==> config.mk <==
export PLATFORM = asap7
export DESIGN_NAME = rr_arbiter_4
export DESIGN_NICKNAME = d
export VERILOG_FILES = /design/src/rtl/rr_arbiter_4.sv
export SDC_FILE = /design/constraint.sdc
export NUM_CORES = 1
export LEC_CHECK = 0
export ABC_AREA = 1
export BUFFER_PORTS_ARGS = -buffer_cell BUFx2_ASAP7_75t_R
export CAP_MARGIN = 20
export CORE_MARGIN = 1.5
export CORE_UTILIZATION = 30
export CORNER = TC
export CTS_CLUSTER_SIZE = 24
export DETAILED_ROUTE_END_ITERATION = 10
export PLACE_DENSITY_LB_ADDON = 0.05
export SYNTH_ARGS = -nofsm -noshare
export SYNTH_HDL_FRONTEND = slang
export SYNTH_SLANG_ARGS = --single-unit
==> constraint.sdc <==
# times in ps, capacitances in fF
create_clock -name clk -period 300 [get_ports clk]
set_input_delay 15 -clock clk [delete_from_list [all_inputs] [get_ports clk]]
set_output_delay 15 -clock clk [all_outputs]
set_load 0.5 [all_outputs]
==> src/rtl/rr_arbiter_4.sv <==
`default_nettype none
// ============================================================================
// Module      : rr_arbiter_4
// Description : Four-requester round-robin arbiter with ownership hold and a
//               bounded-tenure preemption counter. The grant is a registered
//               one-hot vector decoded from a registered 2-bit owner index.
// Revision    : 1.0 - initial release
// ============================================================================
module rr_arbiter_4 #(
    parameter int MAX_HOLD = 8,   // max consecutive grant cycles while contended (1..255)
    parameter int CNT_W    = 8    // tenure counter width, 2**CNT_W > MAX_HOLD
) (
    input  logic       clk,
    input  logic       reset_n,
    input  logic [3:0] req,
    output logic [3:0] gnt,
    output logic [1:0] gnt_idx,
    output logic       gnt_valid
);

    localparam logic [CNT_W-1:0] c_cnt_max = CNT_W'(MAX_HOLD - 1);

    typedef enum logic [0:0] {
        S_IDLE  = 1'b0,
        S_GRANT = 1'b1
    } state_t;

    state_t           r_state;
    logic [1:0]       r_last;
    logic [CNT_W-1:0] r_cnt;
    logic [3:0]       r_gnt;
    logic [1:0]       r_gnt_idx;
    logic             r_gnt_valid;

    logic             w_found;
    logic [1:0]       w_winner;
    logic [1:0]       w_scan;
    logic [3:0]       w_others;
    logic             w_own;
    logic             w_tenure_full;

    // Priority search: first requester at or after last+1, wrapping 3 -> 0.
    // Scanning from the far end lets the nearest hit overwrite earlier ones.
    always_comb begin
        w_found  = 1'b0;
        w_winner = r_last + 2'd1;
        w_scan   = 2'd0;
        for (int k = 3; k >= 0; k--) begin
            w_scan = r_last + 2'(k + 1);
            if (req[w_scan]) begin
                w_found  = 1'b1;
                w_winner = w_scan;
            end
        end
    end

    // Owner's own request, competing requests, and tenure limit status.
    always_comb begin
        w_own         = req[r_gnt_idx];
        w_others      = req & ~(4'b0001 << r_gnt_idx);
        w_tenure_full = (r_cnt == c_cnt_max);
    end

    // Arbitration state machine; every output is registered here.
    always_ff @(posedge clk or negedge reset_n) begin
        if (!reset_n) begin
            r_state     <= S_IDLE;
            r_last      <= 2'd3;
            r_cnt       <= '0;
            r_gnt       <= 4'b0000;
            r_gnt_idx   <= 2'd0;
            r_gnt_valid <= 1'b0;
        end else begin
            case (r_state)
                S_IDLE: begin
                    if (w_found) begin
                        r_state     <= S_GRANT;
                        r_gnt       <= 4'b0001 << w_winner;
                        r_gnt_idx   <= w_winner;
                        r_gnt_valid <= 1'b1;
                        r_last      <= w_winner;
                        r_cnt       <= '0;
                    end
                end
                S_GRANT: begin
                    if (!w_own) begin
                        if (w_found) begin
                            // Owner released while others wait: hand over with no bubble.
                            r_gnt     <= 4'b0001 << w_winner;
                            r_gnt_idx <= w_winner;
                            r_last    <= w_winner;
                            r_cnt     <= '0;
                        end else begin
                            // Nobody wants the slot; gnt_idx and last keep the old owner.
                            r_state     <= S_IDLE;
                            r_gnt       <= 4'b0000;
                            r_gnt_valid <= 1'b0;
                        end
                    end else if (w_tenure_full && (|w_others)) begin
                        // Tenure exhausted with a competitor: search starts past the
                        // owner, so the owner is never re-selected here.
                        r_gnt     <= 4'b0001 << w_winner;
                        r_gnt_idx <= w_winner;
                        r_last    <= w_winner;
                        r_cnt     <= '0;
                    end else if (!w_tenure_full) begin
                        r_cnt <= r_cnt + CNT_W'(1);
                    end
                end
                default: begin
                    r_state     <= S_IDLE;
                    r_gnt       <= 4'b0000;
                    r_gnt_valid <= 1'b0;
                end
            endcase
        end
    end

    assign gnt       = r_gnt;
    assign gnt_idx   = r_gnt_idx;
    assign gnt_valid = r_gnt_valid;

endmodule
`default_nettype wire

==> results of run 1 <==
kinds of logic (layout without fill, tap and decap cells):
group / after synthesis / in the layout / share of synthesized area
other: 1 / 18 / 0.00202
adders and majority gates: 1 / 1 / 0.00605
xor gates and xnor gates: 9 / 9 / 0.0666
AOI/OAI and AO/OA: 41 / 41 / 0.213
DFF: 18 / 18 / 0.315
and+or+nand+nor: 70 / 70 / 0.320
buffers and inverters: 29 / 56 / 0.0780
layer usage:
| layer | vias to the layer above | global-route usage |
|---|---|---|
| M1 | 606 | - |
| M7 | - | 0 |
| M4 | 14 | 0.0134 |
| M3 | 48 | 0.0769 |
| M6 | 0 | 0 |
| M2 | 832 | 0.0946 |
| M5 | 0 | 0.00675 |
registers in the layout (all words and copies together) (netlist names):
| signal | count |
|---|---|
| r_last | 2 |
| r_state | 1 |
| r_cnt | 8 |
| gnt_valid | 1 |
| gnt_idx | 2 |
| gnt | 4 |
tightest hold or removal path, cell delays in order:
cell,delay [ps]
BUFx2,13
BUFx2,15
BUFx2,15
BUFx2,21
path summary, 6_finish.rpt:
kind,cells after the start,slack [ps],to
min,4,3,r_last[1]$_DFFE_PN1P_
max reg2reg,9,8,r_cnt[3]$_DFFE_PN0P_
max in group asynchronous,5,232,r_cnt[5]$_DFFE_PN0P_
min in group clk,4,36,r_cnt[4]$_DFFE_PN0P_
max,9,8,r_cnt[3]$_DFFE_PN0P_
min reg2reg,1,65,r_cnt[6]$_DFFE_PN0P_
power by group through the flow:
| stage | Sequential, mW | Clock, mW | Combinational (mW) |
|---|---|---|---|
| 2_1_floorplan | 0.112 | 0 | 0.350 |
| 3_3_place_gp | 0.107 | 0 | 0.412 |
| 3_5_place_dp | 0.107 | 0 | 0.414 |
| 4_1_cts | 0.105 | 0.0341 | 0.416 |
| 5_1_grt | 0.106 | 0.0358 | 0.436 |
| 6_report | 0.105 | 0.0328 | 0.411 |
stage by stage:
step	total power [mW]	setup slack (ps)	cell area [µm²]	hold slack [ps]	util
after floorplan	0.461	16.0	22.4	-11.7	-
after global placement	0.519	15.3	25.7	30.1	0.362
after detailed placement	0.521	13.2	25.7	31.1	0.362
after CTS	0.555	10.0	26.2	2.35	0.369
after global routing	0.578	0.699	26.2	1.80	0.369
final	0.549	7.54	26.2	3.19	0.369
timing repair:
action	4_1_cts	5_1_grt
hold endpoints to repair	18	0
hold buffers	4	0
gates resized for setup	0	0
synth_stat cells, types with 3 or more instances:
library cell / instances / share of area
NAND2x2: 3 / 0.020
AND2x2: 9 / 0.036
DFFASRHQNx1: 18 / 0.31
AO21x1: 7 / 0.028
NOR2x2: 3 / 0.020
NOR2x1: 16 / 0.065
OAI21x1: 18 / 0.097
INVx2: 4 / 0.011
INVx1: 20 / 0.040
XOR2x2: 8 / 0.059
NAND2x1: 30 / 0.12
AOI21x1: 10 / 0.054
final cells by class:
type | instances | area, µm²
fillers | 371 | 44.7
multi-input cells | 121 | 13.1
flip-flops and latches | 18 | 6.82
repair buffers | 26 | 2.10
well taps | 62 | 1.81
inverters | 27 | 1.36
tie cells | 18 | 0.787
clock buffers | 3 | 0.219
cells in the final DEF, fill, tap and decap left out:
master,instances
AND3x1,2
OAI22x1,2
OA21x2,2
INVx3,1
MAJx2,1
AND5x1,1
BUFx3,9
NOR2x2,3
DFFASRHQNx1,18
AND2x2,9
NAND2x1,30
BUFx2,19
AND4x1,2
INVx4,2
AND2x4,1
AO32x1,2
AO21x1,7
NAND2x2,3
XOR2x2,8
XNOR2x2,1
BUFx6f,1
TIEHIx1,18
NOR2x1,16
NOR3x2,1
AOI21x1,10
INVx1,20
OAI21x1,18
INVx2,4
NAND3x1,2
==> metrics.yaml, run 1 <==
run_status:
  status: "complete, no violations"
routing:
  wl_m2_um: 182
  first_pass_iters: 4
  routed_wl_um: 417
  drc: 0
  top_layer: "M5"
  wl_per_cell_um: 1.52
  vias: 1500
  drtIter0Drc: 41
  drt.antenna.violating_nets: 0
  routed-wl-m3_um: 203
  vias_per_cell: 5.45
  routed-wl-m4_um: 22
clocking:
  worstSkewPairLatency_ps: 45
  clkTransAtPathRegs_ps: 32
  root_buffer: "BUFx2"
  post-cts-setup-buffer-count: 0
  cts.sinks: 18
  tritoncts: "done"
  cts_buffers: 3
  cts_buffer_depth: 2
  htreeDepth: 1
power:
  power_density_nw_per_um2: 20900
  intPower_uw: 257
  power_frac_clock: 0.060
  p_switching_uw: 292
  max-vdd-ir-drop_uv: 3210
  p_leak_nw: 17.9
  power_frac_comb: 0.749
  power.share.sequential: 0.191
  switching_share: 0.532
critical_path:
  critPathArrivalTime_ps: 322
  crit_fanout: 7
  critical_path.top_delay_family: "simple AND/OR/NAND/NOR gates"
  critical_path_required_ps: 330
  start_kind: "flop"
  path_buf_inv: 2
  r2r-start: "gnt_idx[0]$_DFFE_PN0P_"
  path_class: "reg -> reg"
  crit_chain: "INVx4 > AO21x1 > AND2x2 > NAND2x1 > NAND2x1 > NAND2x2 > INVx4 > NAND2x2 > OA21x2"
  end_kind: "flop"
  slowest_stage: "DFFASRHQNx1"
  critPathMaxStageDelay_ps: 88
  startpoint: "gnt_idx[0]$_DFFE_PN0P_"
grt:
  track_usage: 0.0395
  grt_pass1_vias: 1441
  grt_pass1_wl_um: 689
  gr-total-overflow: 0
  grt_max_degree: 17
floorplanning:
  initial_core_util: 0.306
  die_h_um: 11.5
  io_pins: 13
  rows: 31
  coreArea_um2: 71.0
  fp.dieW_um: 11.5
  dieArea_um2: 132
layout:
  nNetsFinal: 221
  area_delta_synth_final_pct: 20.9
  n_antenna_cell: 0
  drive_gt1_frac: 0.305
  final_cells: 275
timing:
  fmax_mhz: 3420
  finalHoldViolations: 0
  finalMaxSlewViolations: 0
  period_minus_slack_ps: 292
  finalCritPeriodShare: 0.975
  skew_ps: 3.56
  max-slew-margin-rel: 0.764
  worst_pin_slew_ps: 75.6
  tns_ps: 0
  setup_viol: 0
  rsz0062_at_grt: "false"
place:
  numPortBuffers: 12
  gp_congestion: 0.528
  dp_hpwl_um: 332
  place_inst: 268
hold_path:
  min_path_type: "in -> async"
logic_synthesis:
  ys_seq_elements: 18
  syn_area_um2: 21.7
  yosys_warnings: 1
  ys.flop_type: "DFFASRHQNx1"
  async_flop_share: 1.00
  syn-mean-instance-area_um2: 0.128
  synth_cell_types: 28
  yosysSeqAreaShare: 0.315
  synthCells: 169
run:
  maxCapViolCount: 0
Note: power is estimated with default switching activity, not from simulation.
==> run 2, diff against run 1 <==
CTS_BUF_LIST = BUFx16f_ASAP7_75t_R   (was not set)
==> metrics.yaml, run 2 (synthesized netlist as in run 1, its figures left out) <==
timing:
  tns_ps: 0  # unchanged
  finalMaxSlewViolations: 0  # unchanged
  finalHoldViolations: 0  # unchanged
  finalCritPeriodShare: 0.957  # was 0.975
  worst_pin_slew_ps: 87.0  # was 75.6 ps
  skew_ps: 1.37  # was 3.56 ps
  fmax_mhz: 3480  # was 3420 MHz
  setup_viol: 0  # unchanged
  period_minus_slack_ps: 287  # was 292 ps
  max-slew-margin-rel: 0.728  # was 0.764
  fin_ws_ps: 12.8  # was 7.54 ps
  rsz0062_at_grt: "false"  # unchanged
hold_path:
  min_path_type: "in -> async"  # unchanged
routing:
  drt.antenna.violating_nets: 0  # unchanged
  drc: 0  # unchanged
  vias_per_cell: 5.46  # was 5.45
  drtIter0Drc: 38  # was 41
  wl_per_cell_um: 1.51  # was 1.52 µm
  routed_wl_um: 410  # was 417 µm
  vias: 1485  # was 1500
  first_pass_iters: 4  # unchanged
grt:
  grt_max_degree: 19  # was 17
  gr-total-overflow: 0  # unchanged
  grt_pass1_wl_um: 682  # was 689 µm
  track_usage: 0.0391  # was 0.0395
  grt_pass1_vias: 1434  # was 1441
clocking:
  worstSkewPairLatency_ps: 36  # was 45 ps
  root_buffer: "BUFx16f"  # was BUFx2
  cts_buffers: 3  # unchanged
  cts_buffer_depth: 2  # unchanged
  cts.sinks: 18  # unchanged
  clkTransAtPathRegs_ps: 10  # was 32 ps
  post-cts-setup-buffer-count: 0  # unchanged
  htreeDepth: 1  # unchanged
  tritoncts: "done"  # unchanged
layout:
  n_antenna_cell: 0  # unchanged
  fin_util: 0.377  # was 0.369
  num-fill-cells: 363  # was 371
  layout_commonest_cell: "NAND2x1"  # unchanged
  layout_common_cells: "NAND2x1, INVx1, OAI21x1, DFFASRHQNx1, TIEHIx1"  # was NAND2x1, INVx1, BUFx2
  largest_reg_flops: 8  # unchanged
  drive_gt1_frac: 0.295  # was 0.305
  nNetsFinal: 218  # was 221
  top_register: "r_cnt"  # unchanged
  area_delta_synth_final_pct: 23.3  # was 20.9%
critical_path:
  critPathArrivalTime_ps: 306  # was 322 ps
  rrSetupSlack_ps: 13  # was 8 ps
  path_class: "reg -> reg"  # unchanged
  crit_fanout: 7  # unchanged
  r2r_end: "r_cnt[3]$_DFFE_PN0P_"  # unchanged
  r2r-start: "gnt_idx[0]$_DFFE_PN0P_"  # unchanged
  end_kind: "flop"  # unchanged
  r2r_cells: 9  # unchanged
  critical_path_required_ps: 318  # was 330 ps
  start_kind: "flop"  # unchanged
power:
  p_leak_nw: 19.0  # was 17.9 nW
  max-vdd-ir-drop_uv: 5680  # was 3210 µV
  power_density_nw_per_um2: 22900  # was 20900 nW/µm²
floorplanning:
  fp.dieW_um: 11.5  # unchanged
  dieArea_um2: 132  # unchanged
  initial_core_util: 0.306  # unchanged
  io_pins: 13  # unchanged
  rows: 31  # unchanged
  coreArea_um2: 71.0  # unchanged
  die_h_um: 11.5  # unchanged
place:
  dp_hpwl_um: 332  # unchanged
  gp_congestion: 0.528  # unchanged
  pre_cts_ws_ps: 13.2  # unchanged
  numPortBuffers: 12  # unchanged
run_status:
  status: "complete, no violations"  # unchanged
run:
  maxCapViolCount: 0  # unchanged
## run 2: final cells by class
type                       count  area, µm²  share of cell area
multi-input combinational    121       13.1               0.491
timing repair buffer          23       1.88              0.0703
sequential                    18       6.82               0.255
clock buffer                   3      0.962              0.0360
tap                           62       1.81              0.0676
inverter                      27       1.36              0.0507
tie                           18      0.787              0.0294
## run 2: stage by stage
step	hold slack [ps]	power, mW	area (µm²)	std cells
floorplan	-11.7	0.461	22.4	186
global placement	30.1	0.519	25.7	268
detailed placement	31.1	0.521	25.7	268
CTS	6.86	0.620	26.7	272
global route	7.51	0.644	26.7	272
finish	5.22	0.613	26.7	272
## run 2: worst max path at each step
stage,startpoint,endpoint,slack [ps],cells after the start
final,gnt_idx[0]$_DFFE_PN0P_,r_cnt[3]$_DFFE_PN0P_,13,9
after detailed placement,gnt_idx[0]$_DFFE_PN0P_,r_last[1]$_DFFE_PN1P_,13,9
after CTS,gnt_idx[0]$_DFFE_PN0P_,r_cnt[3]$_DFFE_PN0P_,14,9
after global placement,gnt_idx[0]$_DFFE_PN0P_,r_last[1]$_DFFE_PN1P_,15,9
after global routing,r_cnt[1]$_DFFE_PN0P_,r_cnt[3]$_DFFE_PN0P_,3,9
after floorplan,gnt_idx[0]$_DFFE_PN0P_,gnt_idx[0]$_DFFE_PN0P_,16,9
## run 2: per-layer routing
| layer | routed length (µm) | GRT usage | part of all wire | up-vias |
|---|---|---|---|---|
| M1 | - | - | - | 600 |
| M2 | 182 | 0.0951 | 0.44 | 824 |
| M3 | 196 | 0.0742 | 0.48 | 50 |
| M4 | 22 | 0.0143 | 0.054 | 11 |
| M5 | 9 | 0.00675 | 0.022 | 0 |
| M6 | 0 | 0 | 0 | 0 |
| M7 | 0 | 0 | 0 | - |
## run 2: critical path, cell delays in order (launching register included)
cell and delay, ps:
DFFASRHQNx1 81, INVx4 20, AO21x1 26, AND2x2 21, NAND2x1 11, NAND2x1 17, NAND2x2 26, INVx4 20
NAND2x2 22, OA21x2 25
## run 2: what timing repair did
| action | 4_1_cts | 5_1_grt |
|---|---|---|
| endpoints found under the hold margin | 16 | 0 |
| hold buffers | 1 | 0 |
| resized for setup | 0 | 0 |
## run 2: power breakdown
| part | internal (mW) | leakage [nW] | switching, mW |
|---|---|---|---|
| clock | 0.0692 | 1.53 | 0.0279 |
| sequential | 0.0885 | 2.87 | 0.0173 |
| combinational | 0.158 | 14.6 | 0.252 |
| total | 0.316 | 19.0 | 0.297 |
==> run 3, diff against run 2 <==
BUFFER_PORTS_ARGS = not set   (was -buffer_cell BUFx2_ASAP7_75t_R)
DONT_BUFFER_PORTS = 1   (was not set)
RECOVER_POWER = 50   (was not set)
==> metrics.yaml, run 3 (synthesized netlist as in run 1, its figures left out) <==
clocking:
  cts_buffers: 3  # unchanged
  cts.sinks: 18  # unchanged
  tritoncts: "done"  # unchanged
  hold_buffers: 2  # was 1
  cts_buffer_depth: 2  # unchanged
  clkTransAtPathRegs_ps: 9  # was 10 ps
  ctsResizeCount: 0  # unchanged
  worstSkewPairLatency_ps: 36  # about the same
  htreeDepth: 1  # unchanged
  root_buffer: "BUFx16f"  # unchanged
  post-cts-setup-buffer-count: 0  # unchanged
floorplanning:
  die_h_um: 11.5  # unchanged
  rows: 31  # unchanged
  coreArea_um2: 71.0  # unchanged
  fp.dieW_um: 11.5  # unchanged
  dieArea_um2: 132  # unchanged
  initial_core_util: 0.306  # unchanged
  io_pins: 13  # unchanged
routing:
  wl_per_cell_um: 1.56  # was 1.51 µm
  drc: 0  # unchanged
  first_pass_iters: 2  # was 4
  vias: 1421  # was 1485
  routed_wl_um: 410  # unchanged
  drt.antenna.violating_nets: 0  # unchanged
  vias_per_cell: 5.40  # was 5.46
  drtIter0Drc: 48  # was 38
grt:
  track_usage: 0.0392  # was 0.0391
  grt_pass1_wl_um: 684  # was 682 µm
  grt_pass1_vias: 1396  # was 1434
  gr-total-overflow: 0  # unchanged
  grt_max_degree: 19  # unchanged
critical_path:
  critPathArrivalTime_ps: 308  # was 306 ps
  start_kind: "flop"  # unchanged
  path_class: "reg -> reg"  # unchanged
  critical_path_required_ps: 318  # about the same
  critPathMaxStageDelay_ps: 81  # about the same
  path_buf_inv: 2  # unchanged
  slowest_stage: "DFFASRHQNx1"  # unchanged
  critical_path.top_delay_family: "simple AND/OR/NAND/NOR gates"  # unchanged
  crit_chain: "INVx4 > AO21x1 > AND2x2 > NAND2x1 > NAND2x1 > NAND2x2 > INVx4 > NAND2x2 > OA21x2"  # unchanged
  crit_fanout: 7  # unchanged
  end_kind: "flop"  # unchanged
run:
  maxCapViolCount: 0  # unchanged
power:
  power_uw: 604  # was 613 µW
  power_density_nw_per_um2: 23100  # was 22900 nW/µm²
  p_leak_nw: 18.4  # was 19.0 nW
  max-vdd-ir-drop_uv: 4320  # was 5680 µV
layout:
  top_register: "r_cnt"  # unchanged
  area_delta_synth_final_pct: 20.4  # was 23.3%
  final_cells: 263  # was 272
  largest_reg_flops: 8  # unchanged
  nNetsFinal: 209  # was 218
  drive_gt1_frac: 0.259  # was 0.295
  layout_commonest_cell: "NAND2x1"  # unchanged
  n_antenna_cell: 0  # unchanged
  layout_common_cells: "NAND2x1, INVx1, OAI21x1, DFFASRHQNx1, TIEHIx1"  # unchanged
  fin_util: 0.368  # was 0.377
  fin_area_um2: 26.1  # was 26.7 µm²
place:
  gp_congestion: 0.491  # was 0.528
  dp_hpwl_um: 337  # was 332 µm
  place_inst: 258  # was 268
  dpl_cell_area_um2: 25.0  # was 25.7 µm²
  numPortBuffers: 0  # was 12
timing:
  period_minus_slack_ps: 290  # was 287 ps
  setup_viol: 0  # unchanged
  max-slew-margin-rel: 0.703  # was 0.728
  finalCritPeriodShare: 0.965  # was 0.957
  tns_ps: 0  # unchanged
  worst_pin_slew_ps: 95.0  # was 87.0 ps
  finalMaxSlewViolations: 0  # unchanged
  finalHoldViolations: 0  # unchanged
  rsz0062_at_grt: "false"  # unchanged
  skew_ps: 1.33  # was 1.37 ps
  fmax_mhz: 3450  # was 3480 MHz
run_status:
  status: "complete, no violations"  # unchanged
hold_path:
  min_path_type: "in -> async"  # unchanged
-- run 3: cell types whose count changed in the layout (fill, tap and decap cells not counted) --
cell   before  now
INVx2       4    3
BUFx2      13    2
BUFx3       9   11
INVx1      20   21
-- run 3: area by class of cell --
class | count | area, µm²
well taps | 62 | 1.81
multi-input cells | 121 | 13.1
repair buffers | 14 | 1.25
inverters | 27 | 1.34
flip-flops and latches | 18 | 6.82
clock buffers | 3 | 0.962
tie cells | 18 | 0.787
fillers | 368 | 44.9
-- run 3: report_power, final --
group | switching (mW) | total (mW) | internal, mW | leakage, nW
combinational | 0.250 | 0.402 | 0.152 | 14.0
sequential | 0.0173 | 0.106 | 0.0885 | 2.87
clock | 0.0271 | 0.0963 | 0.0692 | 1.53
total | 0.294 | 0.604 | 0.309 | 18.4
-- run 3: per-stage QoR --
| step | hold WS, ps | worst slack, ps |
|---|---|---|
| 6_report | 7.21 | 10.4 |
| 2_1_floorplan | -11.7 | 16.0 |
| 5_1_grt | 8.34 | 0.382 |
| 3_5_place_dp | -8.16 | 11.2 |
| 3_3_place_gp | -7.84 | 11.6 |
| 4_1_cts | 8.13 | 11.8 |
-- run 3: worst paths after layout --
kind / startpoint / to / slack, ps / cells past startpoint
worst max-delay path: gnt_idx[0]$_DFFE_PN0P_ / r_cnt[3]$_DFFE_PN0P_ / 10 / 9
worst min-delay path: reset_n / gnt[2]$_DFFE_PN0P_ / 7 / 2
worst max register to register: gnt_idx[0]$_DFFE_PN0P_ / r_cnt[3]$_DFFE_PN0P_ / 10 / 9
worst min register to register: gnt[3]$_DFFE_PN0P_ / gnt[3]$_DFFE_PN0P_ / 68 / 3
max in group asynchronous: reset_n / r_last[1]$_DFFE_PN1P_ / 249 / 2
min in group clk: req[1] / r_cnt[5]$_DFFE_PN0P_ / 24 / 3
-- run 3: per-layer routing --
layer	vias up	GRT usage	wire (µm)
M5	0	0.00859	12
M2	783	0.0902	179
M1	582	-	-
M7	-	0	0
M4	13	0.0169	27
M3	43	0.0756	192
M6	0	0	0
